<file path="src/rtl/interp_pkg.sv">
// Shared constants and types for the interpolator timing-control blocks.
// Float format: 1 sign, 8 exponent (bias 127), 10 mantissa.
package interp_pkg;

   localparam int SIGN_BIT  = 18;
   localparam int EXP_MSB   = 17;
   localparam int EXP_LSB   = 10;
   localparam int MAN_W     = 10;
   localparam int EXP_BIAS  = 127;
   localparam int FLT_W     = SIGN_BIT + 1;
   localparam int PRIME_CNT = 4;

   typedef enum logic [1:0] {
      FILL,
      RUN,
      STALL
   } nco_state_e;

endpackage

</file>
<file path="src/rtl/interp_nco_frac2flt.sv">
// Combinational conversion of an unsigned PHASE_W-bit fraction (value f/2^PHASE_W)
// into the 19-bit float; mantissa is truncated, zero maps to all-zero.
module frac2flt
   import interp_pkg::*;
#(
   parameter int PHASE_W = 24
) (
   input  logic [PHASE_W-1:0] frac_i,
   output logic [FLT_W-1:0]   flt_o
);

   logic [4:0]               lz;
   logic [PHASE_W-1:0]       norm;
   logic [EXP_MSB-EXP_LSB:0] expo;
   logic [MAN_W-1:0]         man;

   // Lowest-to-highest scan so the most significant set bit wins.
   always_comb begin
      lz = 5'(PHASE_W - 1);
      for (int i = 0; i < PHASE_W; i++) begin
         if (frac_i[i]) begin
            lz = 5'(PHASE_W - 1 - i);
         end
      end
   end

   assign norm  = frac_i << lz;
   assign man   = MAN_W'(norm >> (PHASE_W - 1 - MAN_W));
   assign expo  = 8'(EXP_BIAS - 1) - {3'b000, lz};
   assign flt_o = (frac_i == '0) ? '0 : {1'b0, expo, man};

endmodule

</file>
<file path="src/rtl/interp_nco.sv">
// Phase-accumulator timing control for the Farrow interpolator: pulls one sample
// per accumulator wrap and presents the fractional interval mu as a float.
module interp_nco
   import interp_pkg::*;
#(
   parameter int PHASE_W    = 24,
   parameter int DATA_WIDTH = 19
) (
   input  logic                  clk,
   input  logic                  rst_n,
   input  logic [PHASE_W:0]      step,
   input  logic                  step_load,
   input  logic [DATA_WIDTH-1:0] sample_in,
   input  logic                  sample_valid,
   output logic                  sample_ready,
   output logic [DATA_WIDTH-1:0] x_out,
   output logic                  load,
   output logic [DATA_WIDTH-1:0] mu_out,
   output logic                  out_valid
);

   localparam logic [PHASE_W:0] STEP_ONE = {1'b1, {PHASE_W{1'b0}}};

   nco_state_e            state_q, state_d;
   logic [PHASE_W-1:0]    acc_q, acc_d;
   logic [PHASE_W:0]      step_q, step_d;
   logic [2:0]            fill_q, fill_d;
   logic [DATA_WIDTH-1:0] x_q, x_d;
   logic [DATA_WIDTH-1:0] mu_q, mu_d;
   logic                  load_q, load_d;
   logic                  valid_q, valid_d;

   logic [PHASE_W:0]      sum;
   logic                  carry;
   logic [FLT_W-1:0]      muNext;

   assign sum   = {1'b0, acc_q} + step_q;
   assign carry = sum[PHASE_W];

   frac2flt #(
      .PHASE_W (PHASE_W)
   ) u_frac2flt (
      .frac_i (sum[PHASE_W-1:0]),
      .flt_o  (muNext)
   );

   // Steps above 1.0 are clamped so at most one sample is consumed per output.
   assign step_d = step_load ? ((step > STEP_ONE) ? STEP_ONE : step) : step_q;

   always_comb begin
      state_d      = state_q;
      acc_d        = acc_q;
      fill_d       = fill_q;
      x_d          = x_q;
      mu_d         = mu_q;
      load_d       = 1'b0;
      valid_d      = 1'b0;
      sample_ready = 1'b0;

      unique case (state_q)
         FILL: begin
            sample_ready = 1'b1;
            if (sample_valid) begin
               x_d    = sample_in;
               load_d = 1'b1;
               fill_d = fill_q + 3'd1;
               if (fill_q == 3'(PRIME_CNT - 1)) begin
                  fill_d  = '0;
                  acc_d   = '0;
                  state_d = RUN;
               end
            end
         end
         RUN: begin
            sample_ready = carry;
            if (!carry || sample_valid) begin
               acc_d   = sum[PHASE_W-1:0];
               valid_d = 1'b1;
               mu_d    = muNext;
               if (carry) begin
                  load_d = 1'b1;
                  x_d    = sample_in;
               end
            end else begin
               state_d = STALL;
            end
         end
         STALL: begin
            sample_ready = 1'b1;
            if (sample_valid) begin
               acc_d   = sum[PHASE_W-1:0];
               valid_d = 1'b1;
               mu_d    = muNext;
               load_d  = 1'b1;
               x_d     = sample_in;
               state_d = RUN;
            end
         end
         default: begin
            state_d = FILL;
         end
      endcase
   end

   always_ff @(posedge clk or negedge rst_n) begin
      if (!rst_n) begin
         state_q <= FILL;
         acc_q   <= '0;
         step_q  <= STEP_ONE;
         fill_q  <= '0;
         x_q     <= '0;
         mu_q    <= '0;
         load_q  <= 1'b0;
         valid_q <= 1'b0;
      end else begin
         state_q <= state_d;
         acc_q   <= acc_d;
         step_q  <= step_d;
         fill_q  <= fill_d;
         x_q     <= x_d;
         mu_q    <= mu_d;
         load_q  <= load_d;
         valid_q <= valid_d;
      end
   end

   assign x_out     = x_q;
   assign mu_out    = mu_q;
   assign load      = load_q;
   assign out_valid = valid_q;

endmodule

</file>
<file path="config.mk">
export PLATFORM = asap7
export DESIGN_NAME = interp_nco
export DESIGN_NICKNAME = d
export VERILOG_FILES = /design/src/rtl/interp_pkg.sv /design/src/rtl/interp_nco_frac2flt.sv /design/src/rtl/interp_nco.sv
export SDC_FILE = /design/constraint.sdc
export NUM_CORES = 1
export LEC_CHECK = 0
export BUFFER_PORTS_ARGS = -buffer_cell BUFx3_ASAP7_75t_R
export CAP_MARGIN = 30
export CELL_PAD_IN_SITES_DETAIL_PLACEMENT = 1
export CELL_PAD_IN_SITES_GLOBAL_PLACEMENT = 2
export CORE_UTILIZATION = 30
export CORNER = BC
export DETAILED_ROUTE_END_ITERATION = 7
export PLACE_DENSITY_LB_ADDON = 0.1
export SKIP_LAST_GASP = 1
export SYNTH_ARGS = -nofsm -noshare
export SYNTH_HDL_FRONTEND = slang
export SYNTH_SLANG_ARGS = --single-unit
</file>
<file path="constraint.sdc">
# times in ps, capacitances in fF
create_clock -name clk -period 905 [get_ports clk]
set_input_delay 0 -clock clk [delete_from_list [all_inputs] [get_ports clk]]
set_output_delay 0 -clock clk [all_outputs]
set_load 5 [all_outputs]
</file>
# ---- Word level (Yosys, flattened, before mapping)
# Index checks and enable logic that the tools add are counted.
dict set report classes {
  n_addsub 3
  n_mul 0
  div_mod_pow 0
  magnitude_cmp 1
  n_eq_ne 10
  n_shift 1
  mux 50
  bitwise 0
  reduce_logical 13
}
# op n
set op_table {}
lappend op_table {{$mux 5} 22}
lappend op_table {{$mux 24} 4}
lappend op_table {{$mux 19} 5}
lappend op_table {{$pmux 19 s2} 2}
lappend op_table {{$pmux 24 s3} 1}
lappend op_table {{$add 24x25->25} 1}
lappend op_table {{$gt 25x25->1 const B} 1}
lappend op_table {{$mux 25} 1}
lappend op_table {{$logic_not 24->1} 1}
lappend op_table {{$shl 24x5->23} 1}
lappend op_table {{$mux 18} 1}
lappend op_table {{$ne 2x2->1 const B} 6}
lappend op_table {{$mux 2} 4}
lappend op_table {{$reduce_and 4->1} 2}
lappend op_table {{$sub 7x5->8 const A} 1}
lappend op_table {{$pmux 1 s2} 3}
lappend op_table {{$pmux 2 s3} 1}
lappend op_table {{$mux 1} 5}
lappend op_table {{$reduce_and 5->1} 1}
lappend op_table {{$reduce_bool 2->1} 2}
lappend op_table {{$add 3x1->3 const B} 1}
lappend op_table {{$eq 3x2->1 const B} 1}
lappend op_table {{$mux 3} 1}
lappend op_table {{$reduce_and 3->1} 1}
lappend op_table {{other kinds (9)} 9}
dict set report totals {
  ff_bits 94
  latchBits 0
  mem_bits_rw 0
  romBits 0
  output_inout_bits 41
  word_cells 86
  n_memories 0
}

# ---- Depth between registers and ports, before layout
# Gate-level depths: netlist of the first run.
dict set report logic_depth {
  depth_word 28
  mapped_depth 18
}

# ---- Cells and area by module
# From an unflattened synthesis of the first run, not the netlist that was laid out.
dict set report unflattened {
  cells_unflattened 884
  hier_area_um2 114.788
}
# mod n_inst cells_each area_per_inst_um2 seq_area_each_um2
set modules_own_cells {}
lappend modules_own_cells {interp_nco 1 650 91.927 35.634}
lappend modules_own_cells {frac2flt 1 234 22.861 0.000}

# ---- Worst setup path after synthesis of the first run
# OpenSTA, ideal clock, no wires.
dict set report synth_path {
  path_kind {reg-to-reg}
  from {register step_q[1]}
  to {register mu_q[7], in the netlist mu_out[7]}
  arrival_time_ps 435.9
  setup_slack_ps 453.7
  path_stages_with_launch 17
  cell_sequence {DFFASRHQNx1 > OA211x2 > OR5x1 > AO32x1 > OA222x2 > OA221x2 > OA211x2 > OA22x2 > OR3x1 > BUFx6f > OR4x1 > OR3x2 > BUFx6f > AO211x2 > AO32x1 > AO21x1 > AOI22x1}
}
dict set report synth_via {
  elab_chain_cells 28
  word_cells_on_any_way 34
  cone_classes {add/sub (1); eq/ne (1); shift (1); mux (27); reduce/logical (4)}
}
# element line_no
set synth_rtl {}
lappend synth_rtl {{start: declaration} interp_nco.sv:26} ;# logic [PHASE_W:0] step_q, step_d;
lappend synth_rtl {{start signal: assignment} interp_nco.sv:118} ;# step_q <= step_d;
lappend synth_rtl {{$add 24x25->25 (*)} interp_nco.sv:37} ;# assign sum = {1'b0, acc_q} + step_q;
lappend synth_rtl {{$mux 1} interp_nco_frac2flt.sv:21} ;# if (frac_i[i]) begin
lappend synth_rtl {{$mux 5 (22 in a row)} interp_nco_frac2flt.sv:21}
lappend synth_rtl {{$shl 24x5->23} interp_nco_frac2flt.sv:27} ;# assign norm = frac_i << lz;
lappend synth_rtl {{$mux 18} interp_nco_frac2flt.sv:30} ;# assign flt_o = (frac_i == '0) ? '0 : {1'b0, expo, man};
lappend synth_rtl {{$mux 19 (on tied branches)} {interp_nco.sv:90, interp_nco.sv:76}}
lappend synth_rtl {{$pmux 19 s2} interp_nco.sv:60} ;# unique case (state_q)
lappend synth_rtl {{end signal: assignment} interp_nco.sv:121} ;# mu_q <= mu_d;
lappend synth_rtl {{end: declaration} interp_nco.sv:29} ;# logic [DATA_WIDTH-1:0] mu_q, mu_d;
# Every way passes the cells marked *; elsewhere a longest branch is shown, timed or not. The select of a mux whose other input is x is not followed.
# A chain may end at the register's enable or synchronous reset.

# ---- Worst setup path in the final report of the first run
dict set report layout_path {
  from {register acc_q[2]}
  to {register mu_q[1], in the netlist mu_out[1]}
}
dict set report layout_via {
  elab_chain_cells 27
  word_cells_on_any_way 33
  cone_classes {add/sub (1); eq/ne (1); shift (1); mux (26); reduce/logical (4)}
}
# element line_no
set layout_rtl {}
lappend layout_rtl {{start: declaration} interp_nco.sv:25} ;# logic [PHASE_W-1:0] acc_q, acc_d;
lappend layout_rtl {{start signal: assignment} interp_nco.sv:108} ;# acc_q <= '0;
lappend layout_rtl {{start signal: assignment} interp_nco.sv:117} ;# acc_q <= acc_d;
lappend layout_rtl {{$add 24x25->25 (*)} interp_nco.sv:37}
lappend layout_rtl {{$mux 5 (22 in a row)} interp_nco_frac2flt.sv:21}
lappend layout_rtl {{$shl 24x5->23} interp_nco_frac2flt.sv:27}
lappend layout_rtl {{$mux 18} interp_nco_frac2flt.sv:30}
lappend layout_rtl {{$mux 19 (on tied branches)} {interp_nco.sv:90, interp_nco.sv:76}}
lappend layout_rtl {{$pmux 19 s2} interp_nco.sv:60}
# Marked as above.

==> flow_summary.yaml, run 1 <==
power:
  clkPwrFrac_pct: 6.7
  power_mw: 1.47
  sw_frac_of_total_pct: 49.0
  pwr-share-seq_pct: 19.2
  irDropWorstVdd_mv: 1.95
  internal-power_mw: 0.751
  power_leakage_nw: 73.4
  combinationalPowerShare_pct: 74.1
  p_switching_mw: 0.721
  powerDensity_nw_per_um2: 10900
worst_setup_path:
  cp.required_ps: 955
  rr_worst_depth: 14
  critPathKind: "register to register"
  cp_cell_sequence: "OA211x2 > OR5x1 > AO32x1 > OA222x2 > OA221x2 > OA211x2 > OA22x2 > OR3x1 > OR4x1 > AO21x1 > AND2x2 > AO22x1 > OR4x1 > OA211x2"
  cp_data_arrival_time_ps: 595
  cp-start-kind: "register"
  cpMostUsedCell: "OA211x2"
  max_stage_delay_ps: 62
  crit_fanout: 19
  slowest_stage: "DFFASRHQNx1"
  end_kind: "register"
logic_synthesis:
  synthFlopType: "DFFASRHQNx1"
  syn_avg_cell_area_um2: 0.136
  yosys.area.top_type_share_pct: 32.9
  async_flop_share_pct: 100
  ys_ff_latch: 91
  yosysWarningCount: 1
  ys_seq_area_share_pct: 32.9
  synth.largest_area_cell: "DFFASRHQNx1"
  synthDistinctLibCells: 43
  ys_top_cells_by_area: "DFFASRHQNx1 (33%), XNOR2x2 (5.1%), XOR2x2 (4.6%)"
  syn_inst: 769
  synth_area_um2: 105
cts:
  clk_latency_ps: 54
  postCtsSetupRepairBufs: 0
  clkTransAtPathRegs_ps: 24
  cts_sinks: 91
  holdBufCountCts: 209
  cts-root-buf: "BUFx4"
  clock_path_buffers: 2
  cts_resized: 0
  htreeDepth: 3
  cts_tree: "built"
  cts_made_buffers: 9
final_layout:
  final_cells: 1269
  area_growth_pct: 29.2
  multi_input_area_um2: 63.0
  final_common_cell: "BUFx2"
  n_fill_cell: 2133
  seqCellArea_um2: 34.5
  fin_nets: 1177
  n_antenna_cell: 0
  final_cell_mix: "BUFx2 (210), DFFASRHQNx1 (91), TIEHIx1 (91), BUFx3 (87), INVx1 (85)"
  drive_above_1_share_pct: 47.7
status:
  outcome: "completed"
floorplanning:
  dieHeight_um: 20.7
  core_area_um2: 342
  rows: 68
  die_w_um: 20.7
  die-area_um2: 428
  start_util_pct: 30.6
  io_pins: 89
routing:
  routed_wl_um: 2860
  ant_nets: 0
  drtIter0Drc: 175
  drt_pre_antenna_iters: 3
  drc: 0
  wl_per_cell_um: 2.26
  vias: 8619
  via_per_inst: 6.79
sta:
  finalCritPeriodShare_pct: 60.2
  slew_violations: 0
  fin_worst_skew_ps: 5.12
  tightest_slew_ps: 182
  max_slew_margin_pct: 43.1
  rsz0062_at_grt: "no"
  fin_crit_ps: 545
  final.setup.tns_ps: 0
  fmax_mhz: 1830
  hold_violations: 0
  setup_viol: 0
placed_design:
  hpwl_um: 2050
  placed_cells: 1042
  place_congestion: 0.558
  io_buffers: 86
min_path:
  hp-class: "input port to register"
  hold_depth: 6
global_route:
  gr-total-overflow: 0
  grt_pass1_vias: 8323
  grt_usage_pct: 8.18
  grt_pass1_wl_um: 4470
  grt_max_degree: 60
run:
  cap_violations: 0
==> power by group through the flow <==
stage / sequential [mW] / clock [mW] / combinational (mW)
floorplan: 0.270 / 0 / 0.924
global placement: 0.287 / 0 / 1.05
detailed placement: 0.287 / 0 / 1.06
CTS: 0.284 / 0.101 / 1.09
global route: 0.289 / 0.106 / 1.14
finish: 0.283 / 0.0981 / 1.09
==> layer usage <==
layer  vias to the layer above  track usage [%]  wire, um
M7                           -                0         0
M6                           0                0         0
M5                           0             1.87        59
M4                          52             1.65       128
M3                         298             17.0      1420
M2                        4948             19.2      1250
M1                        3321                -         -
==> critical path: cells and delay by family, from the launching register on <==
kind             cells  cell delay (ps)
flip-flops           1               62
AO/OA/AOI/OAI        9              268
AND/OR/NAND/NOR      5              200
==> synth_stat cells, types with 7 or more instances <==
cell type    instances
MAJx2               25
INVx1               85
XNOR2x2             33
OR2x2               26
AOI211x1             7
DFFASRHQNx1         91
AND3x1              28
AOI21x1             14
OAI21x1             33
NOR2x1              34
OA211x2             17
XOR2x2              30
NAND2x1             35
AO211x2             10
OR3x1               30
OA21x2              37
AND2x2              27
BUFx2               39
AO22x1              29
AO21x1              54
OR4x1               24
==> per-stage QoR <==
step	setup WS (ps)	utilization, %	cell area [um2]	hold WS, ps
after detailed placement	363	34.3	117	9.14
after floorplan	454	-	109	-25.8
after global routing	345	39.6	135	0.212
after CTS	360	39.4	135	0.0680
final	360	39.6	135	3.89
after global placement	350	34.2	117	9.60
==> final timing paths <==
check / from / to / slack [ps]
max: acc_q[2] / mu_out[1] / 360
min in group asynchronous: rst_n / step_q[11] / 4
min reg2reg: fill_q[2] / fill_q[2] / 38
max in group asynchronous: rst_n / x_out[5] / 835
min: step[16] / step_q[16] / 4
max reg2reg: acc_q[2] / mu_out[1] / 360
==> final cells by class <==
type | instances | share of cell area [%]
tie | 93 | 3.01
clock buffer | 9 | 0.679
sequential | 91 | 25.5
timing repair buffer | 300 | 17.5
multi-input combinational | 547 | 46.5
tap | 136 | 2.93
clock inverter | 7 | 1.07
inverter | 86 | 2.79
==> sequential cells by signal (all words and copies together) (netlist names) <==
name,cells
step_q,25
acc_q,24
x_out,19
mu_out,16
fill_q,3
state_q,2
load,1
out_valid,1
==> cells by family (layout without fill, tap and decap cells) <==
family	after synthesis	count (layout)	synth area share, %
xor gates and xnor gates	63	63	9.65
DFF	91	91	32.9
other	2	93	0.0836
and+or+nand+nor	223	223	19.7
buffers and inverters	129	402	6.82
AOI/OAI and AO/OA	235	235	27.5
adders and majority gates	26	26	3.33
Note: power is estimated with default switching activity, not from simulation.
==> run 2, diff against run 1 <==
==> constraint.sdc (replaced) <==
# times in ps, capacitances in fF
create_clock -name clk -period 570 [get_ports clk]
set_input_delay 0 -clock clk [delete_from_list [all_inputs] [get_ports clk]]
set_output_delay 0 -clock clk [all_outputs]
set_load 5 [all_outputs]
==> run 2 against run 1 <==
  * Final cell count fell by 0.79%
  * First-iteration DRC count rose by 30%
  * Non-clock buffer count fell by 10
  * Combinational power rose by 61%
  * Hold slack improved by 0.57 ps
  * Critical path type unchanged
  * Clock skew fell by 0.62 ps
  * Worst setup slack got worse by 300 ps
  * Design area fell by 0.69%
  * Via count fell by 0.68%
==> flow_summary.yaml, run 2 (same netlist as run 1, synthesis figures left out) <==
min_path:
  hold_depth: 6
  worst_hold_path.endpoint: "x_out[14]"
  hp-start: "sample_in[14]"
  hp-class: "input port to register"
final_layout:
  n_antenna_cell: 0
  drive_above_1_share_pct: 47.2
  fin_nets: 1167
  final_cell_mix: "BUFx2 (192), BUFx3 (97), DFFASRHQNx1 (91), TIEHIx1 (91), INVx1 (85)"
  largest-register: "step_q"
  area_growth_pct: 28.3
  largest_reg_flops: 25
  utilization_pct: 39.3
  final_common_cell: "BUFx2"
cts:
  clk_latency_ps: 52
  cts_sinks: 91
  cts-root-buf: "BUFx4"
  clkTransAtPathRegs_ps: 23
  postCtsSetupRepairBufs: 0
  htreeDepth: 3
  clock_path_buffers: 2
  cts_tree: "built"
  cts_resized: 0
  cts_made_buffers: 9
floorplanning:
  core_area_um2: 342
  dieHeight_um: 20.7
  io_pins: 89
  rows: 68
  die-area_um2: 428
  start_util_pct: 30.6
  die_w_um: 20.7
placed_design:
  io_buffers: 86
  place_congestion: 0.579
  hpwl_um: 2080
routing:
  drt_pre_antenna_iters: 4
  wl_per_cell_um: 2.24
  drc: 0
  ant_nets: 0
  via_per_inst: 6.80
  routed_wl_um: 2820
  drtIter0Drc: 227
  vias: 8560
worst_setup_path:
  crit_fanout: 26
  cp.required_ps: 610
  cp_data_arrival_time_ps: 548
  cp-start-kind: "register"
  regToRegEndpoint: "mu_out[8]"
  r2r-start: "step_q[1]"
  end_kind: "register"
  critPathKind: "register to register"
  rr_worst_depth: 14
  worst-r2r-setup-slack_ps: 62
global_route:
  grt_usage_pct: 8.09
  grt_max_degree: 51
  grt_pass1_vias: 8264
  gr-total-overflow: 0
  grt_pass1_wl_um: 4410
sta:
  tightest_slew_ps: 175
  fin_worst_skew_ps: 4.50
  hold_ws_ps: 4.46
  finalCritPeriodShare_pct: 89.1
  fin_crit_ps: 508
  rsz0062_at_grt: "no"
  setup_viol: 0
  slew_violations: 0
  hold_violations: 0
  max_slew_margin_pct: 45.3
  fmax_mhz: 1970
  final.setup.tns_ps: 0
power:
  irDropWorstVdd_mv: 4.54
  power_leakage_nw: 73.4
  powerDensity_nw_per_um2: 17700
run:
  cap_violations: 0
status:
  outcome: "completed"
## run 2: changes by cell type in the layout (fill, tap and decap cells not counted)
cell	change
INVx4	-1
BUFx16f	-1
BUFx12	+4
CKINVDCx5p33	+1
BUFx6f	+1
BUFx8	+1
BUFx3	+10
BUFx10	-2
INVx5	-2
BUFx2	-18
CKINVDCx6p67	-3
## run 2: power by group
| group | internal, mW | leakage (nW) | switching (mW) | total (mW) |
|---|---|---|---|---|
| clock | 0.0959 | 1.93 | 0.0896 | 0.185 |
| combinational | 0.804 | 61.3 | 0.944 | 1.75 |
| sequential | 0.344 | 10.2 | 0.102 | 0.447 |
| total | 1.24 | 73.4 | 1.14 | 2.38 |
## run 2: metal layers
| layer | wire [um] | vias up | share of wire [%] | GRT usage [%] |
|---|---|---|---|---|
| M7 | 0 | - | 0 | 0 |
| M6 | 0 | 0 | 0 | 0 |
| M5 | 60 | 2 | 2.1 | 1.93 |
| M4 | 141 | 52 | 5.0 | 1.68 |
| M3 | 1400 | 310 | 50 | 16.7 |
| M2 | 1220 | 4895 | 43 | 18.9 |
| M1 | - | 3301 | - | - |
## run 2: layout make-up
| cell class | count | area (um2) |
|---|---|---|
| clock inverters | 2 | 0.423 |
| flip-flops and latches | 91 | 34.5 |
| multi-input cells | 547 | 63.0 |
| well taps | 136 | 3.97 |
| clock buffers | 14 | 2.03 |
| repair buffers | 290 | 22.6 |
| fillers | 2151 | 208 |
| inverters | 86 | 3.78 |
| tie cells | 93 | 4.07 |
## run 2: critical path, stage by stage, from the launching register on
cell	delay (ps)
DFFASRHQNx1	57
OA211x2	38
OR5x1	37
AO32x1	28
OA222x2	25
OA221x2	30
OA211x2	28
NOR2x1	10
XNOR2x2	34
OAI21x1	27
AND3x1	73
OA21x2	36
AO211x2	24
AND3x1	19
OA31x2	20
## run 2: stage by stage
stage	cells	instance area (um2)	power, mW	worst slack, ps
final	1259	134	2.38	61.9
after global routing	1259	134	2.48	49.5
after CTS	1259	134	2.39	65.6
after detailed placement	1051	118	2.16	68.2
after global placement	1050	118	2.15	74.5
after floorplan	860	109	1.90	119
## run 2: worst max path at each step
stage / from / end / slack [ps] / cells after the start
5_1_grt: step_q[1] / mu_out[8] / 50 / 14
2_1_floorplan: step_q[1] / mu_out[7] / 119 / 16
6_report: step_q[1] / mu_out[8] / 62 / 14
4_1_cts: step_q[1] / mu_out[8] / 66 / 14
3_3_place_gp: step_q[1] / mu_out[8] / 74 / 14
3_5_place_dp: step_q[1] / mu_out[8] / 68 / 14
## run 2: what timing repair did
action,in CTS,in global routing
endpoints found under the setup margin,0,0
hold buffers,192,0
endpoints found under the hold margin,99,0
==> run 3, diff against run 2 <==
--- a/config.mk
+++ b/config.mk
@@ -9,10 +9,11 @@
 export CAP_MARGIN = 30
 export CELL_PAD_IN_SITES_DETAIL_PLACEMENT = 1
 export CELL_PAD_IN_SITES_GLOBAL_PLACEMENT = 2
-export CORE_UTILIZATION = 30
+export CORE_UTILIZATION = 40
 export CORNER = BC
 export DETAILED_ROUTE_END_ITERATION = 7
 export PLACE_DENSITY_LB_ADDON = 0.1
+export RECOVER_POWER = 100
 export SKIP_LAST_GASP = 1
 export SYNTH_ARGS = -nofsm -noshare
 export SYNTH_HDL_FRONTEND = slang
==> run 3 against run 2 <==
  * Non-clock buffer count fell by 5
  * Hold slack better by 0.47 ps
  * First-iteration DRC count shrank 13%
  * Total power is 2.4% lower
  * Sequential cell count unchanged
  * Die area decreased by 23%
  * Largest power group unchanged
  * Critical endpoint is now mu_out[1]
  * Sequential power barely moved
  * Critical path depth rose by 1
  * Largest cell class unchanged
  * Design area down 1.6%
  * Critical path type unchanged
  * Worst setup slack lost 2.0 ps
==> flow_summary.yaml, run 3 (same netlist as run 1, synthesis figures left out) <==
status:
  outcome: "completed"
routing:
  drt_pre_antenna_iters: 4
  wl_m3_um: 1500
  vias: 8631
  wl_per_cell_um: 2.30
  drt-m2-wl_um: 1120
  ant_nets: 0
  drc: 0
  wl_m4_um: 156
  routed_wl_um: 2840
  via_per_inst: 6.99
  drtIter0Drc: 197
sta:
  final.setup.tns_ps: 0
  fmax_mhz: 1960
  tightest_slew_ps: 193
  setup_viol: 0
  finalCritPeriodShare_pct: 89.5
  max_slew_margin_pct: 39.5
  rsz0062_at_grt: "no"
  hold_ws_ps: 4.93
  fin_worst_skew_ps: 5.53
  slew_violations: 0
  fin_crit_ps: 510
  setup_ws_ps: 59.9
  hold_violations: 0
placed_design:
  place_congestion: 0.626
  hpwl_um: 2020
  place_ws_ps: 69.7
  io_buffers: 86
cts:
  clock_path_buffers: 2
  cts_made_buffers: 9
  htreeDepth: 3
  cts-root-buf: "BUFx4"
  clkTransAtPathRegs_ps: 25
  cts_resized: 0
  holdBufCountCts: 188
  postCtsSetupRepairBufs: 0
  clk_latency_ps: 52
  cts_tree: "built"
  cts_sinks: 91
final_layout:
  n_antenna_cell: 0
  largest-register: "step_q"
  largest_reg_flops: 25
  final_cell_mix: "BUFx2 (235), DFFASRHQNx1 (91), TIEHIx1 (91), INVx1 (85), AO21x1 (54)"
  final_common_cell: "BUFx2"
  drive_above_1_share_pct: 46.9
  area_growth_pct: 26.3
  n_fill_cell: 1859
  fin_nets: 1162
power:
  power_leakage_nw: 71.5
  irDropWorstVdd_mv: 6.93
  sw_frac_of_total_pct: 49.1
  power_mw: 2.32
  internal-power_mw: 1.18
  combinationalPowerShare_pct: 74.3
  powerDensity_nw_per_um2: 17600
  p_switching_mw: 1.14
  clkPwrFrac_pct: 6.5
  pwr-share-seq_pct: 19.3
worst_setup_path:
  cp-start-kind: "register"
  cp.required_ps: 617
  cp_data_arrival_time_ps: 558
  crit_fanout: 14
  critPathKind: "register to register"
  end_kind: "register"
floorplanning:
  core_area_um2: 257
  die-area_um2: 330
  io_pins: 89
  start_util_pct: 40.7
  dieHeight_um: 18.2
  die_w_um: 18.2
  rows: 59
global_route:
  grt_max_degree: 52
  grt_pass1_wl_um: 4420
  grt_usage_pct: 10.5
  gr-total-overflow: 0
  grt_pass1_vias: 8386
min_path:
  hp-class: "input port to register"
run:
  cap_violations: 0
[run 3: area by class of cell]
cell class              instances  area (um2)  area share, %
well taps                     118        3.44           2.60
inverters                      86        3.78           2.86
flip-flops and latches         91        34.5           26.1
repair buffers                285        21.6           16.4
multi-input cells             547        63.0           47.6
tie cells                      93        4.07           3.08
clock buffers                  10        1.15          0.871
clock inverters                 5       0.700          0.529
[run 3: critical path, cell delays in order (launching register included)]
cell and delay, ps:
DFFASRHQNx1 57, OA211x2 38, OR5x1 38, AO32x1 27
OA222x2 24, OA221x2 30, OA211x2 28, OA22x2 21
OR3x1 37, OR4x1 42, AO21x1 26, BUFx2 32
AND2x2 25, AO22x1 21, OR4x1 26, OA211x2 26
[run 3: final timing paths]
check                                   from    endpoint  slack (ps)  cells past startpoint
worst max register to register     step_q[1]   mu_out[1]          60                     15
min in group asynchronous              rst_n  mu_out[14]          21                      5
worst min-delay path            sample_valid   fill_q[2]           5                      5
worst max-delay path               step_q[1]   mu_out[1]          60                     15
worst min register to register     fill_q[2]   fill_q[2]          37                      1
max in group asynchronous              rst_n  step_q[24]         491                      5
[run 3: stage by stage]
stage / std cells / cell area [um2] / util, %
2_1_floorplan: 860 / 109 / -
3_3_place_gp: 1031 / 117 / 45.6
3_5_place_dp: 1032 / 117 / 45.6
4_1_cts: 1235 / 133 / 51.7
5_1_grt: 1235 / 132 / 51.4
6_report: 1235 / 132 / 51.4
[run 3: power groups by stage]
stage,clock network (mW),registers (mW),logic [mW]
CTS,0.154,0.448,1.74
finish,0.150,0.448,1.72
global route,0.159,0.456,1.79
global placement,0,0.452,1.67
floorplan,0,0.428,1.47
detailed placement,0,0.455,1.69
[run 3: per-layer routing]
layer / global-route usage [%] / part of all wire, % / vias to the layer above
M6: 0 / 0.14 / 2
M2: 23.6 / 39 / 4920
M1: - / - / 3290
M7: 0.139 / 0.14 / -
M4: 1.73 / 5.5 / 55
M5: 1.90 / 1.9 / 4
M3: 23.2 / 53 / 360
